<file path="src/rtl/filtered_uart_tx.sv">
// Buffers signed filtered samples in a small FIFO and serialises each one as a UART frame on tx.
// Define UART_PARITY_EN for 8E1 frames; the default build produces 8N1 frames.
module filtered_uart_tx #(
  parameter int CLKS_PER_BIT = 868,
  parameter int FIFO_DEPTH   = 4
) (
  input  logic              CLK100MHZ,
  input  logic              reset,
  input  logic              sample_valid,
  input  logic signed [7:0] sample,
  output logic              tx,
  output logic              busy,
  output logic              fifo_full,
  output logic              overflow
);

  localparam int AW = $clog2(FIFO_DEPTH);
  localparam int CW = AW + 1;
  localparam int BW = $clog2(CLKS_PER_BIT);

  typedef enum logic [2:0] {
    S_IDLE,
    S_START,
    S_DATA,
    S_PARITY,
    S_STOP
  } state_t;

  state_t          state, state_next;
  logic [BW-1:0]   baud_cnt;
  logic [2:0]      bit_cnt;
  logic [7:0]      shreg;
  logic [7:0]      mem [FIFO_DEPTH];
  logic [AW-1:0]   wr_ptr, rd_ptr;
  logic [CW-1:0]   count, count_next;
  logic            baud_end, pop, push;
`ifdef UART_PARITY_EN
  logic            par_bit;
`endif

  assign baud_end = (baud_cnt == BW'(CLKS_PER_BIT - 1));
  // A frame is loaded from idle, or straight out of STOP so back-to-back frames have no gap.
  assign pop  = (count != '0) && ((state == S_IDLE) || ((state == S_STOP) && baud_end));
  assign push = sample_valid && ((count != CW'(FIFO_DEPTH)) || pop);

  // NOTE: every combinational output gets a default first so no path leaves it unassigned (no latch).
  always_comb begin
    count_next = count;
    case ({push, pop})
      2'b10:   count_next = count + 1'b1;
      2'b01:   count_next = count - 1'b1;
      default: count_next = count;
    endcase
  end

  // NOTE: sequential state uses non-blocking assignments so all registers update together at the edge.
  always_ff @(posedge CLK100MHZ or negedge reset) begin
    if (!reset) state <= S_IDLE;
    else        state <= state_next;
  end

  always_comb begin
    state_next = state;
    case (state)
      S_IDLE:  if (pop) state_next = S_START;
      S_START: if (baud_end) state_next = S_DATA;
      S_DATA: begin
        if (baud_end && (bit_cnt == 3'd7)) begin
`ifdef UART_PARITY_EN
          state_next = S_PARITY;
`else
          state_next = S_STOP;
`endif
        end
      end
`ifdef UART_PARITY_EN
      S_PARITY: if (baud_end) state_next = S_STOP;
`endif
      S_STOP:  if (baud_end) state_next = pop ? S_START : S_IDLE;
      default: state_next = S_IDLE;
    endcase
  end

  always_comb begin
    tx = 1'b1;
    case (state)
      S_START:  tx = 1'b0;
      S_DATA:   tx = shreg[0];
`ifdef UART_PARITY_EN
      S_PARITY: tx = par_bit;
`endif
      default:  tx = 1'b1;
    endcase
  end

  // Baud counter restarts on every state or bit change; bits leave LSB first from shreg.
  always_ff @(posedge CLK100MHZ or negedge reset) begin
    if (!reset) begin
      baud_cnt <= '0;
      bit_cnt  <= '0;
      shreg    <= '0;
`ifdef UART_PARITY_EN
      par_bit  <= 1'b0;
`endif
    end else begin
      if (pop) begin
        shreg   <= mem[rd_ptr];
        bit_cnt <= '0;
`ifdef UART_PARITY_EN
        par_bit <= ^mem[rd_ptr];
`endif
      end else if ((state == S_DATA) && baud_end) begin
        shreg   <= {1'b0, shreg[7:1]};
        bit_cnt <= bit_cnt + 1'b1;
      end
      if ((state == S_IDLE) || baud_end) baud_cnt <= '0;
      else                               baud_cnt <= baud_cnt + 1'b1;
    end
  end

  // NOTE: the storage array has no reset; emptiness is tracked by count, so stale entries are never read.
  always_ff @(posedge CLK100MHZ) begin
    if (push) mem[wr_ptr] <= sample;
  end

  // busy and fifo_full are registered images of the next state/count, so they track them without lag.
  always_ff @(posedge CLK100MHZ or negedge reset) begin
    if (!reset) begin
      wr_ptr    <= '0;
      rd_ptr    <= '0;
      count     <= '0;
      overflow  <= 1'b0;
      busy      <= 1'b0;
      fifo_full <= 1'b0;
    end else begin
      if (push) wr_ptr <= wr_ptr + 1'b1;
      if (pop)  rd_ptr <= rd_ptr + 1'b1;
      count     <= count_next;
      if (sample_valid && !push) overflow <= 1'b1;
      busy      <= (state_next != S_IDLE) || (count_next != '0);
      fifo_full <= (count_next == CW'(FIFO_DEPTH));
    end
  end

endmodule

</file>
<file path="config.mk">
export PLATFORM = asap7
export DESIGN_NAME = filtered_uart_tx
export DESIGN_NICKNAME = d
export VERILOG_FILES = /design/src/rtl/filtered_uart_tx.sv
export SDC_FILE = /design/constraint.sdc
export NUM_CORES = 1
export LEC_CHECK = 0
export BUFFER_PORTS_ARGS = -buffer_cell BUFx2_ASAP7_75t_R
export CAP_MARGIN = 20
export CORE_UTILIZATION = 45
export CORNER = BC
export DETAILED_ROUTE_END_ITERATION = 8
export SYNTH_ARGS = -nofsm -noshare
export SYNTH_HDL_FRONTEND = slang
export SYNTH_SLANG_ARGS = --single-unit
</file>
<file path="constraint.sdc">
# times in ps, capacitances in fF
create_clock -name CLK100MHZ -period 310 [get_ports CLK100MHZ]
set_input_delay 62 -clock CLK100MHZ [delete_from_list [all_inputs] [get_ports CLK100MHZ]]
set_output_delay 62 -clock CLK100MHZ [all_outputs]
set_load 5 [all_outputs]
</file>
==> impl_metrics.csv, run 1 <==
group,metric,value,unit
finish,syn2layout_area_growth,9.93,%
place,placed_area,52.9,um2
synth,synth_seq_area_share,0.449,
drt,vias_per_cell,6.59,
drt,drt_iter0_markers,69,
timing,relSlewSlack,0.651,
die,ios,15,
worst_setup_path,path_max_fanout,38,
drt,wl_per_cell,1.72,um
global_routing,grt_pass1_vias,3037,
finish,drive_above_1_share,0.255,
clock_tree,ctsLongestPathBuffers,2,
place,pre_cts_ws,69.7,ps
place,port_buffers,14,
clock_tree,post-cts-setup-buffers,0,
synth,synthMostInstantiatedCell,"INVx1",
clock_tree,root_buffer,"BUFx2",
synth,yosys_register_bits,66,
power,p_leak,0.0297,uW
synth,synth_warnings,1,
die,die_x,12.5,um
finish,diodes,0,
drt,num_vias,3260,
timing,finalCritPeriodShare,0.791,
status,status,"completed",
flow_run,drv_cap,0,
drt,drt_pass1_iterations,4,
clock_tree,htree_levels,3,
timing,setup_violations,0,
worst_setup_path,worst_ep_required_time,342,ps
synth,netlist_area,49.5,um2
synth,ys_types,30,
clock_tree,clk_pin_slew,25,ps
min_path,min_path_type,"primary input to async pin",
synth,synth_area_per_cell,0.133,um2
worst_setup_path,crit_arrival,277,ps
global_routing,grt_max_degree,41,
timing,finClkSkew,4.77,ps
synth,synth_top_cells_by_count,"INVx1, AND4x1, DFFASRHQNx1",
clock_tree,clock_latency,46,ps
timing,setup_ws,64.7,ps
synth,synthFlopType,"DFFASRHQNx1",
drt,routed_wl,853,um
die,core_area,107,um2
die,fp-row-count,38,
die,start_util,0.463,
timing,worst_pin_slew,112,ps
finish,fill_cells,619,
timing,post-route-min-period,245,ps
global_routing,track_usage,0.0714,
synth,synth_top_cell_area_share,0.261,
timing,slew_viol_final,0,
timing,fmax,4080,MHz
synth,synth_top_cell_by_area,"DFFASRHQNx1",
drt,drc,0,
timing,rsz0062_at_grt,"false",
worst_setup_path,end_kind,"flip-flop",
worst_setup_path,slowest_stage,"DFFASRHQNx1",
clock_tree,cts_resized,0,
place,hpwl,616,um
clock_tree,cts_tree,"done",
place,place.gp.congestion,0.525,
synth,synthArstFlopShare,0.515,
clock_tree,cts-buffers-inserted,9,
die,dieArea,156,um2
finish,final_area,54.4,um2
synth,synth_cells,372,
worst_setup_path,crit_path_max_incr_delay,59,ps
global_routing,grt_overflow_total,0,
power,power.density,19000,nW/um2
global_routing,grt_pass1_wl,1410,um
timing,timing.setup.tns,0,ps
drt,antenna_left,0,
die,fp.dieH,12.5,um
power,ir_worst_vdd,4.80,mV
worst_setup_path,crit_path_cell_trace,"NOR2x1 -> AND5x1 -> AO21x2 -> AO21x1 -> BUFx6f -> AND3x1 -> XNOR2x2",
timing,finalHoldViolations,0,
clock_tree,hold_buffers,0,
clock_tree,clock_sinks,66,
worst_setup_path,crit_type,"flip-flop to flip-flop",
worst_setup_path,startpoint_type,"flip-flop",
synth,synth_area_leaders,"DFFASRHQNx1, DFFHQNx1, AND4x1, NAND2x1, INVx1",
finish,nNetsFinal,425,
flip-flops by register name (all words and copies together) (netlist names):
signal / count
overflow: 1
busy: 1
fifo_full: 1
mem: 32
bit_cnt: 3
wr_ptr: 2
shreg: 8
state: 3
baud_cnt: 10
count: 3
rd_ptr: 2
power by group:
part	internal, uW	switching [uW]	leakage [uW]
clock network	94.1	116	0.00105
registers	427	58.2	0.00868
logic	168	168	0.0199
total	690	343	0.0297
placed cells by master (no fill, tap or decap), types with 5 or more instances in the layout:
cell,synthesis,layout
OA21x2,13,13
TIEHIx1,1,34
AO21x1,14,14
AND4x1,35,35
DFFASRHQNx1,34,34
AO21x2,21,21
NAND2x1,32,32
OR4x1,5,5
AOI21x1,10,10
NOR2x1,6,6
OR2x2,5,5
BUFx2,16,25
INVx1,60,61
OR3x1,17,17
OA211x2,17,17
AND2x2,10,10
DFFHQNx1,32,32
AND3x1,16,16
XNOR2x2,6,6
worst max-delay path: cells and delay by family, from the launching register on:
kind | cells | cell delay [ps]
simple gates | 3 | 73
flops | 1 | 59
compound gates | 2 | 44
xor+xnor | 1 | 23
buf+inv | 1 | 23
per-stage QoR:
step                instances   util  hold WS (ps)  power, uW
floorplan                 405      -          35.2        804
global placement          479  0.495          36.2        831
detailed placement        479  0.495          36.3        834
CTS                       495  0.509          31.2       1040
global route              495  0.509          30.3       1070
finish                    495  0.509          29.6       1030
final cells by class:
cell class | instances | area, um2 | share of cell area
flip-flops and latches | 66 | 22.2 | 0.409
well taps | 76 | 2.22 | 0.0408
clock buffers | 13 | 1.27 | 0.0233
multi-input cells | 226 | 23.0 | 0.424
inverters | 60 | 2.62 | 0.0483
repair buffers | 17 | 1.34 | 0.0247
clock inverters | 3 | 0.190 | 0.00349
tie cells | 34 | 1.49 | 0.0273
worst paths after layout:
check | startpoint | to | slack (ps) | depth (start not counted)
max reg2reg | baud_cnt[0]$_DFF_PN0_ | wr_ptr[1]$_DFFE_PN0P_ | 65 | 7
max | baud_cnt[0]$_DFF_PN0_ | wr_ptr[1]$_DFFE_PN0P_ | 65 | 7
min reg2reg | mem[1][2]$_DFFE_PP_ | mem[1][2]$_DFFE_PP_ | 37 | 1
min | reset | count[2]$_DFF_PN0_ | 30 | 1
min in group CLK100MHZ | mem[1][2]$_DFFE_PP_ | mem[1][2]$_DFFE_PP_ | 37 | 1
max in group asynchronous | reset | shreg[4]$_DFFE_PN0P_ | 252 | 1
kinds of logic (layout without fill, tap and decap cells):
group | after synthesis | in the layout | share of synthesized area
XOR/XNOR | 8 | 8 | 0.0259
flip-flops | 66 | 66 | 0.449
buffers and inverters | 79 | 93 | 0.0843
other | 1 | 34 | 0.000884
AO/OA/AOI/OAI | 84 | 84 | 0.183
AND/OR/NAND/NOR | 134 | 134 | 0.257
metal layers:
metal / track usage / wire length [um]
M2: 0.171 / 372
M3: 0.137 / 415
M4: 0.0165 / 44
M5: 0.0265 / 19
M6: 0 / 0
M7: 0 / 0
(Power assumes the default switching activity.)
==> run 2, diff against run 1 <==
--- a/config.mk
+++ b/config.mk
@@ -5,6 +5,7 @@
 export SDC_FILE = /design/constraint.sdc
 export NUM_CORES = 1
 export LEC_CHECK = 0
+export ABC_AREA = 1
 export BUFFER_PORTS_ARGS = -buffer_cell BUFx2_ASAP7_75t_R
 export CAP_MARGIN = 20
 export CORE_UTILIZATION = 45
==> constraint.sdc (replaced) <==
# times in ps, capacitances in fF
create_clock -name CLK100MHZ -period 240 [get_ports CLK100MHZ]
set_input_delay 48 -clock CLK100MHZ [delete_from_list [all_inputs] [get_ports CLK100MHZ]]
set_output_delay 48 -clock CLK100MHZ [all_outputs]
set_load 5 [all_outputs]
==> impl_metrics.csv, run 2 <==
group,metric,value,unit
synth,synth_seq_area_share,0.441,
synth,synth_area_per_cell,0.135,um2
worst_setup_path,crit_arrival,270,ps
worst_setup_path,critPathBufInv,2,
clock_tree,cts-buffers-inserted,9,
global_routing,grt_pass1_vias,3081,
worst_setup_path,path_max_fanout,16,
worst_setup_path,slowest_stage,"DFFASRHQNx1",
place,hpwl,614,um
timing,timing.setup.tns,0,ps
clock_tree,clock_sinks,66,
clock_tree,post-cts-setup-buffers,0,
timing,worst_pin_slew,112,ps
worst_setup_path,worst_ep_required_time,279,ps
global_routing,grt_pass1_wl,1400,um
clock_tree,cts_resized,0,
global_routing,grt_overflow_total,0,
synth,synthArstFlopShare,0.515,
timing,rsz0062_at_grt,"true",
clock_tree,hold_buffers,0,
worst_setup_path,crit_type,"flip-flop to flip-flop",
finish,drive_above_1_share,0.236,
die,ios,15,
clock_tree,htree_levels,3,
drt,vias_per_cell,6.01,
die,die_x,12.6,um
worst_setup_path,crit_path_max_incr_delay,52,ps
synth,synth_top_cell_by_area,"DFFASRHQNx1",
clock_tree,root_buffer,"BUFx2",
drt,antenna_left,0,
place,place.gp.congestion,0.557,
die,core_area,108,um2
drt,drt_iter0_markers,40,
drt,wl_per_cell,1.60,um
synth,synth_area_leaders,"DFFASRHQNx1, DFFHQNx1, AO21x1, NAND2x1, OAI21x1",
finish,largest_reg_flops,32,
finish,mostFrequentLayoutCells,"INVx1, AO21x1, NAND2x1",
synth,synth_top_cell_area_share,0.256,
drt,wl_m2,355,um
timing,finalCritPeriodShare,0.964,
clock_tree,clk_pin_slew,25,ps
finish,layout.cells.non_filler,526,
die,fp.dieH,12.6,um
worst_setup_path,crit_path_cell_trace,"NOR2x2 -> INVx3 -> NOR2x2 -> NAND3x2 -> AOI21x1 -> NOR2x2 -> NOR2x2 -> BUFx3 -> NAND3x2 -> OA21x2",
timing,holdWs,16.8,ps
finish,syn2layout_area_growth,14.1,%
drt,drt_pass1_iterations,2,
global_routing,grt_max_degree,35,
synth,ys_types,29,
worst_setup_path,startpoint_type,"flip-flop",
timing,setup_violations,0,
synth,synth_cells,372,
timing,fmax,4320,MHz
min_path,min_path_type,"primary input to flip-flop",
power,power.density,25800,nW/um2
drt,m4_length,41,um
timing,relSlewSlack,0.650,
place,dp.cells,502,
drt,routed_wl,843,um
synth,netlist_area,50.4,um2
synth,yosys_register_bits,66,
power,p_leak,0.0326,uW
synth,synth_warnings,1,
global_routing,track_usage,0.0677,
place,port_buffers,14,
timing,finClkSkew,3.87,ps
timing,slew_viol_final,0,
timing,finalHoldViolations,0,
synth,synth_top_cells_by_count,"AO21x1, INVx1, NAND2x1",
power,power.total,1480,uW
power,ir_worst_vdd,6.45,mV
clock_tree,ctsLongestPathBuffers,2,
drt,wl_m3,426,um
drt,num_vias,3163,
place,placed_area,55.2,um2
clock_tree,cts_tree,"done",
finish,reg_top3,"mem: 32 flops, baud_cnt: 10 flops, shreg: 8 flops",
finish,diodes,0,
status,status,"completed",
finish,final_area,57.5,um2
die,dieArea,158,um2
die,start_util,0.466,
flow_run,drv_cap,0,
clock_tree,clock_latency,46,ps
finish,top_register,"mem",
die,fp-row-count,38,
synth,synthFlopType,"DFFASRHQNx1",
drt,drc,0,
timing,post-route-min-period,231,ps
worst_setup_path,cp_top_family,"simple AND/OR/NAND/NOR gates",
worst_setup_path,crit_top_cell,"NOR2x2",
worst_setup_path,end_kind,"flip-flop",
finish,nNetsFinal,457,
==> run 2: cell type report <==
class,count,area [um2]
Fill cell,605,50.6
Multi-Input combinational cell,227,23.7
Sequential cell,66,22.2
Timing Repair Buffer,41,3.44
Inverter,67,3.02
Tap cell,76,2.22
Tie cell,34,1.49
Clock buffer,13,1.21
Clock inverter,2,0.146
==> run 2: power breakdown <==
| group | total, uW | internal, uW | switching [uW] |
|---|---|---|---|
| Clock | 259 | 110 | 149 |
| Combinational | 590 | 269 | 321 |
| Sequential | 631 | 566 | 65.7 |
==> run 2: worst register-to-register path: stages, from the launching register on <==
cell and delay, ps:
DFFASRHQNx1 52, NOR2x2 16, INVx3 9, NOR2x2 9, NAND3x2 17, AOI21x1 17, NOR2x2 13, NOR2x2 9
BUFx3 22, NAND3x2 32, OA21x2 27
==> run 2: cell families after synthesis <==
logic type	share of synthesized area
flops	0.441
xor+xnor	0.0191
other cells	0.000869
compound gates	0.230
buf+inv	0.0900
simple gates	0.219
==> run 2: metrics by stage <==
step | setup WS [ps] | utilization
floorplan | 5.82 | -
global placement | 7.60 | 0.511
detailed placement | 5.42 | 0.511
CTS | 6.32 | 0.524
global route | -0.612 | 0.532
finish | 8.61 | 0.532
==> run 2: metal layers <==
layer / share of wire / global-route usage / up-vias
M7: 0 / 0 / -
M6: 0 / 0 / 0
M5: 0.024 / 0.0260 / 0
M4: 0.049 / 0.0163 / 16
M3: 0.51 / 0.138 / 100
M2: 0.42 / 0.150 / 1746
M1: - / - / 1301
==> run 2: final timing paths <==
path                       cells after the start                  start  slack, ps                    end
setup / recovery                              10  baud_cnt[5]$_DFF_PN0_          9    mem[2][5]$_DFFE_PP_
hold / removal                                 2              sample[3]         17    mem[0][3]$_DFFE_PP_
setup reg to reg                              10  baud_cnt[5]$_DFF_PN0_          9    mem[2][5]$_DFFE_PP_
hold reg to reg                                1   shreg[3]$_DFFE_PN0P_         39   shreg[3]$_DFFE_PN0P_
max in group asynchronous                      1                  reset        196  rd_ptr[1]$_DFFE_PN0P_
min in group asynchronous                      1                  reset         18     count[2]$_DFF_PN0_
==> run 3, diff against run 2 <==
--- a/config.mk
+++ b/config.mk
@@ -8,6 +8,7 @@
 export ABC_AREA = 1
 export BUFFER_PORTS_ARGS = -buffer_cell BUFx2_ASAP7_75t_R
 export CAP_MARGIN = 20
+export CORE_MARGIN = 3
 export CORE_UTILIZATION = 45
 export CORNER = BC
 export DETAILED_ROUTE_END_ITERATION = 8
==> impl_metrics.csv, run 3 (synthesized netlist as in run 2, its figures left out) <==
group,metric,value,unit
finish,nNetsFinal,448,
drt,drt_pass1_iterations,2,
clock_tree,cts-buffers-inserted,9,
finish,top_register,"mem",
place,port_buffers,14,
worst_setup_path,path_max_fanout,16,
timing,slew_viol_final,0,
clock_tree,htree_levels,3,
drt,drt_iter0_markers,70,
die,fp-row-count,38,
finish,seqCellArea,22.2,um2
global_routing,grt_pass1_wl,1420,um
die,ios,15,
clock_tree,clock_latency,47,ps
finish,reg_top3,"mem: 32 flops, baud_cnt: 10 flops, shreg: 8 flops",
timing,relSlewSlack,0.650,
timing,fmax,4340,MHz
clock_tree,clk_pin_slew,27,ps
drt,wl_m3,411,um
worst_setup_path,crit_path_cell_trace,"NOR2x2 -> INVx3 -> NOR2x2 -> NAND3x2 -> AOI21x1 -> NOR2x2 -> NOR2x2 -> BUFx4f -> NAND3x2 -> OA21x2",
timing,finalCritPeriodShare,0.960,
finish,syn2layout_area_growth,12.7,%
global_routing,grt_overflow_total,0,
place,placed_area,55.2,um2
power,power.density,25900,nW/um2
timing,rsz0062_at_grt,"true",
finish,mostFrequentLayoutCells,"INVx1, AO21x1, NAND2x1",
worst_setup_path,startpoint_type,"flip-flop",
die,dieArea,275,um2
timing,timing.setup.tns,0,ps
finish,drive_above_1_share,0.224,
drt,antenna_left,0,
place,pre_cts_ws,5.71,ps
clock_tree,root_buffer,"BUFx2",
min_path,min_path_type,"primary input to async pin",
timing,setup_violations,0,
finish,final_area,56.7,um2
finish,multiInputGateArea,23.6,um2
drt,wl_per_cell,1.64,um
flow_run,drv_cap,0,
drt,routed_wl,849,um
place,hpwl,644,um
finish,largest_reg_flops,32,
finish,post-route-util,0.525,
place,place.gp.congestion,0.526,
worst_setup_path,worst_ep_required_time,278,ps
worst_setup_path,end_kind,"flip-flop",
drt,m4_length,56,um
worst_setup_path,crit_top_cell,"NOR2x2",
die,fp.dieH,16.6,um
timing,post-route-min-period,230,ps
die,core_area,108,um2
global_routing,grt_pass1_vias,2967,
worst_setup_path,crit_path_max_incr_delay,55,ps
global_routing,track_usage,0.0388,
worst_setup_path,rrSetupSlack,10,ps
drt,wl_m2,358,um
finish,fill_cells,603,
power,ir_worst_vdd,6.74,mV
worst_setup_path,crit_arrival,269,ps
drt,num_vias,3118,
worst_setup_path,crit_type,"flip-flop to flip-flop",
drt,vias_per_cell,6.02,
global_routing,grt_max_degree,35,
die,die_x,16.6,um
clock_tree,ctsLongestPathBuffers,2,
drt,drc,0,
worst_setup_path,slowest_stage,"DFFASRHQNx1",
timing,finClkSkew,4.44,ps
clock_tree,clock_sinks,66,
status,status,"completed",
power,p_leak,0.0316,uW
finish,diodes,0,
clock_tree,cts_tree,"done",
timing,finalHoldViolations,0,
timing,setup_ws,9.66,ps
die,start_util,0.466,
clock_tree,hold_buffers,0,
timing,worst_pin_slew,112,ps
==> run 3: cell types whose count changed in the layout (fill, tap and decap cells not counted), sizes merged <==
cell	before	now
BUF	54	44
INV	69	72
NAND3	9	8
==> run 3: cell type report <==
cell class                      count  share of cell area
Inverter                           67              0.0532
Clock buffer                       11              0.0198
Timing Repair Buffer               33              0.0488
Sequential cell                    66               0.392
Multi-Input combinational cell    226               0.415
Clock inverter                      5             0.00617
Tap cell                           76              0.0391
Tie cell                           34              0.0262
==> run 3: worst paths after layout <==
path,cells after the start,endpoint,from
max in group asynchronous,1,baud_cnt[8]$_DFF_PN0_,reset
max,10,mem[0][5]$_DFFE_PP_,baud_cnt[5]$_DFF_PN0_
min in group CLK100MHZ,2,mem[2][1]$_DFFE_PP_,sample[1]
max reg2reg,10,mem[0][5]$_DFFE_PP_,baud_cnt[5]$_DFF_PN0_
min,1,busy$_DFF_PN0_,reset
min reg2reg,1,shreg[3]$_DFFE_PN0P_,shreg[3]$_DFFE_PN0P_
==> run 3: layer usage <==
metal  up-vias  part of all wire  GRT usage
M3          86              0.48     0.0745
M4          16             0.066     0.0156
M6           0                 0          0
M5           0             0.026     0.0132
M7           -                 0          0
M1        1282                 -          -
M2        1734              0.42     0.0854
==> run 3: where the power goes <==
part	switching (uW)	internal (uW)
Sequential	64.8	566
Combinational	312	255
Clock	158	116
Total	535	937
==> run 3: what timing repair did <==
action	4_1_cts	5_1_grt
endpoints found under the hold margin	0	0
gates resized for setup	0	1
setup buffers	0	0
setup endpoints to repair	0	13
==> run 3: metrics by stage <==
stage	std cells	hold slack (ps)	power, uW
final	518	15.8	1470
after global routing	518	12.6	1530
after CTS	518	14.9	1480
after detailed placement	502	38.3	1210
after global placement	502	38.2	1210
after floorplan	405	31.1	1170
==> run 3: worst max-delay path: cells and delay by family, from the launching register on <==
kind / cells / cell delay, ps
and+or+nand+nor: 6 / 95
DFF: 1 / 55
AOI/OAI and AO/OA: 2 / 40
buffers and inverters: 2 / 28
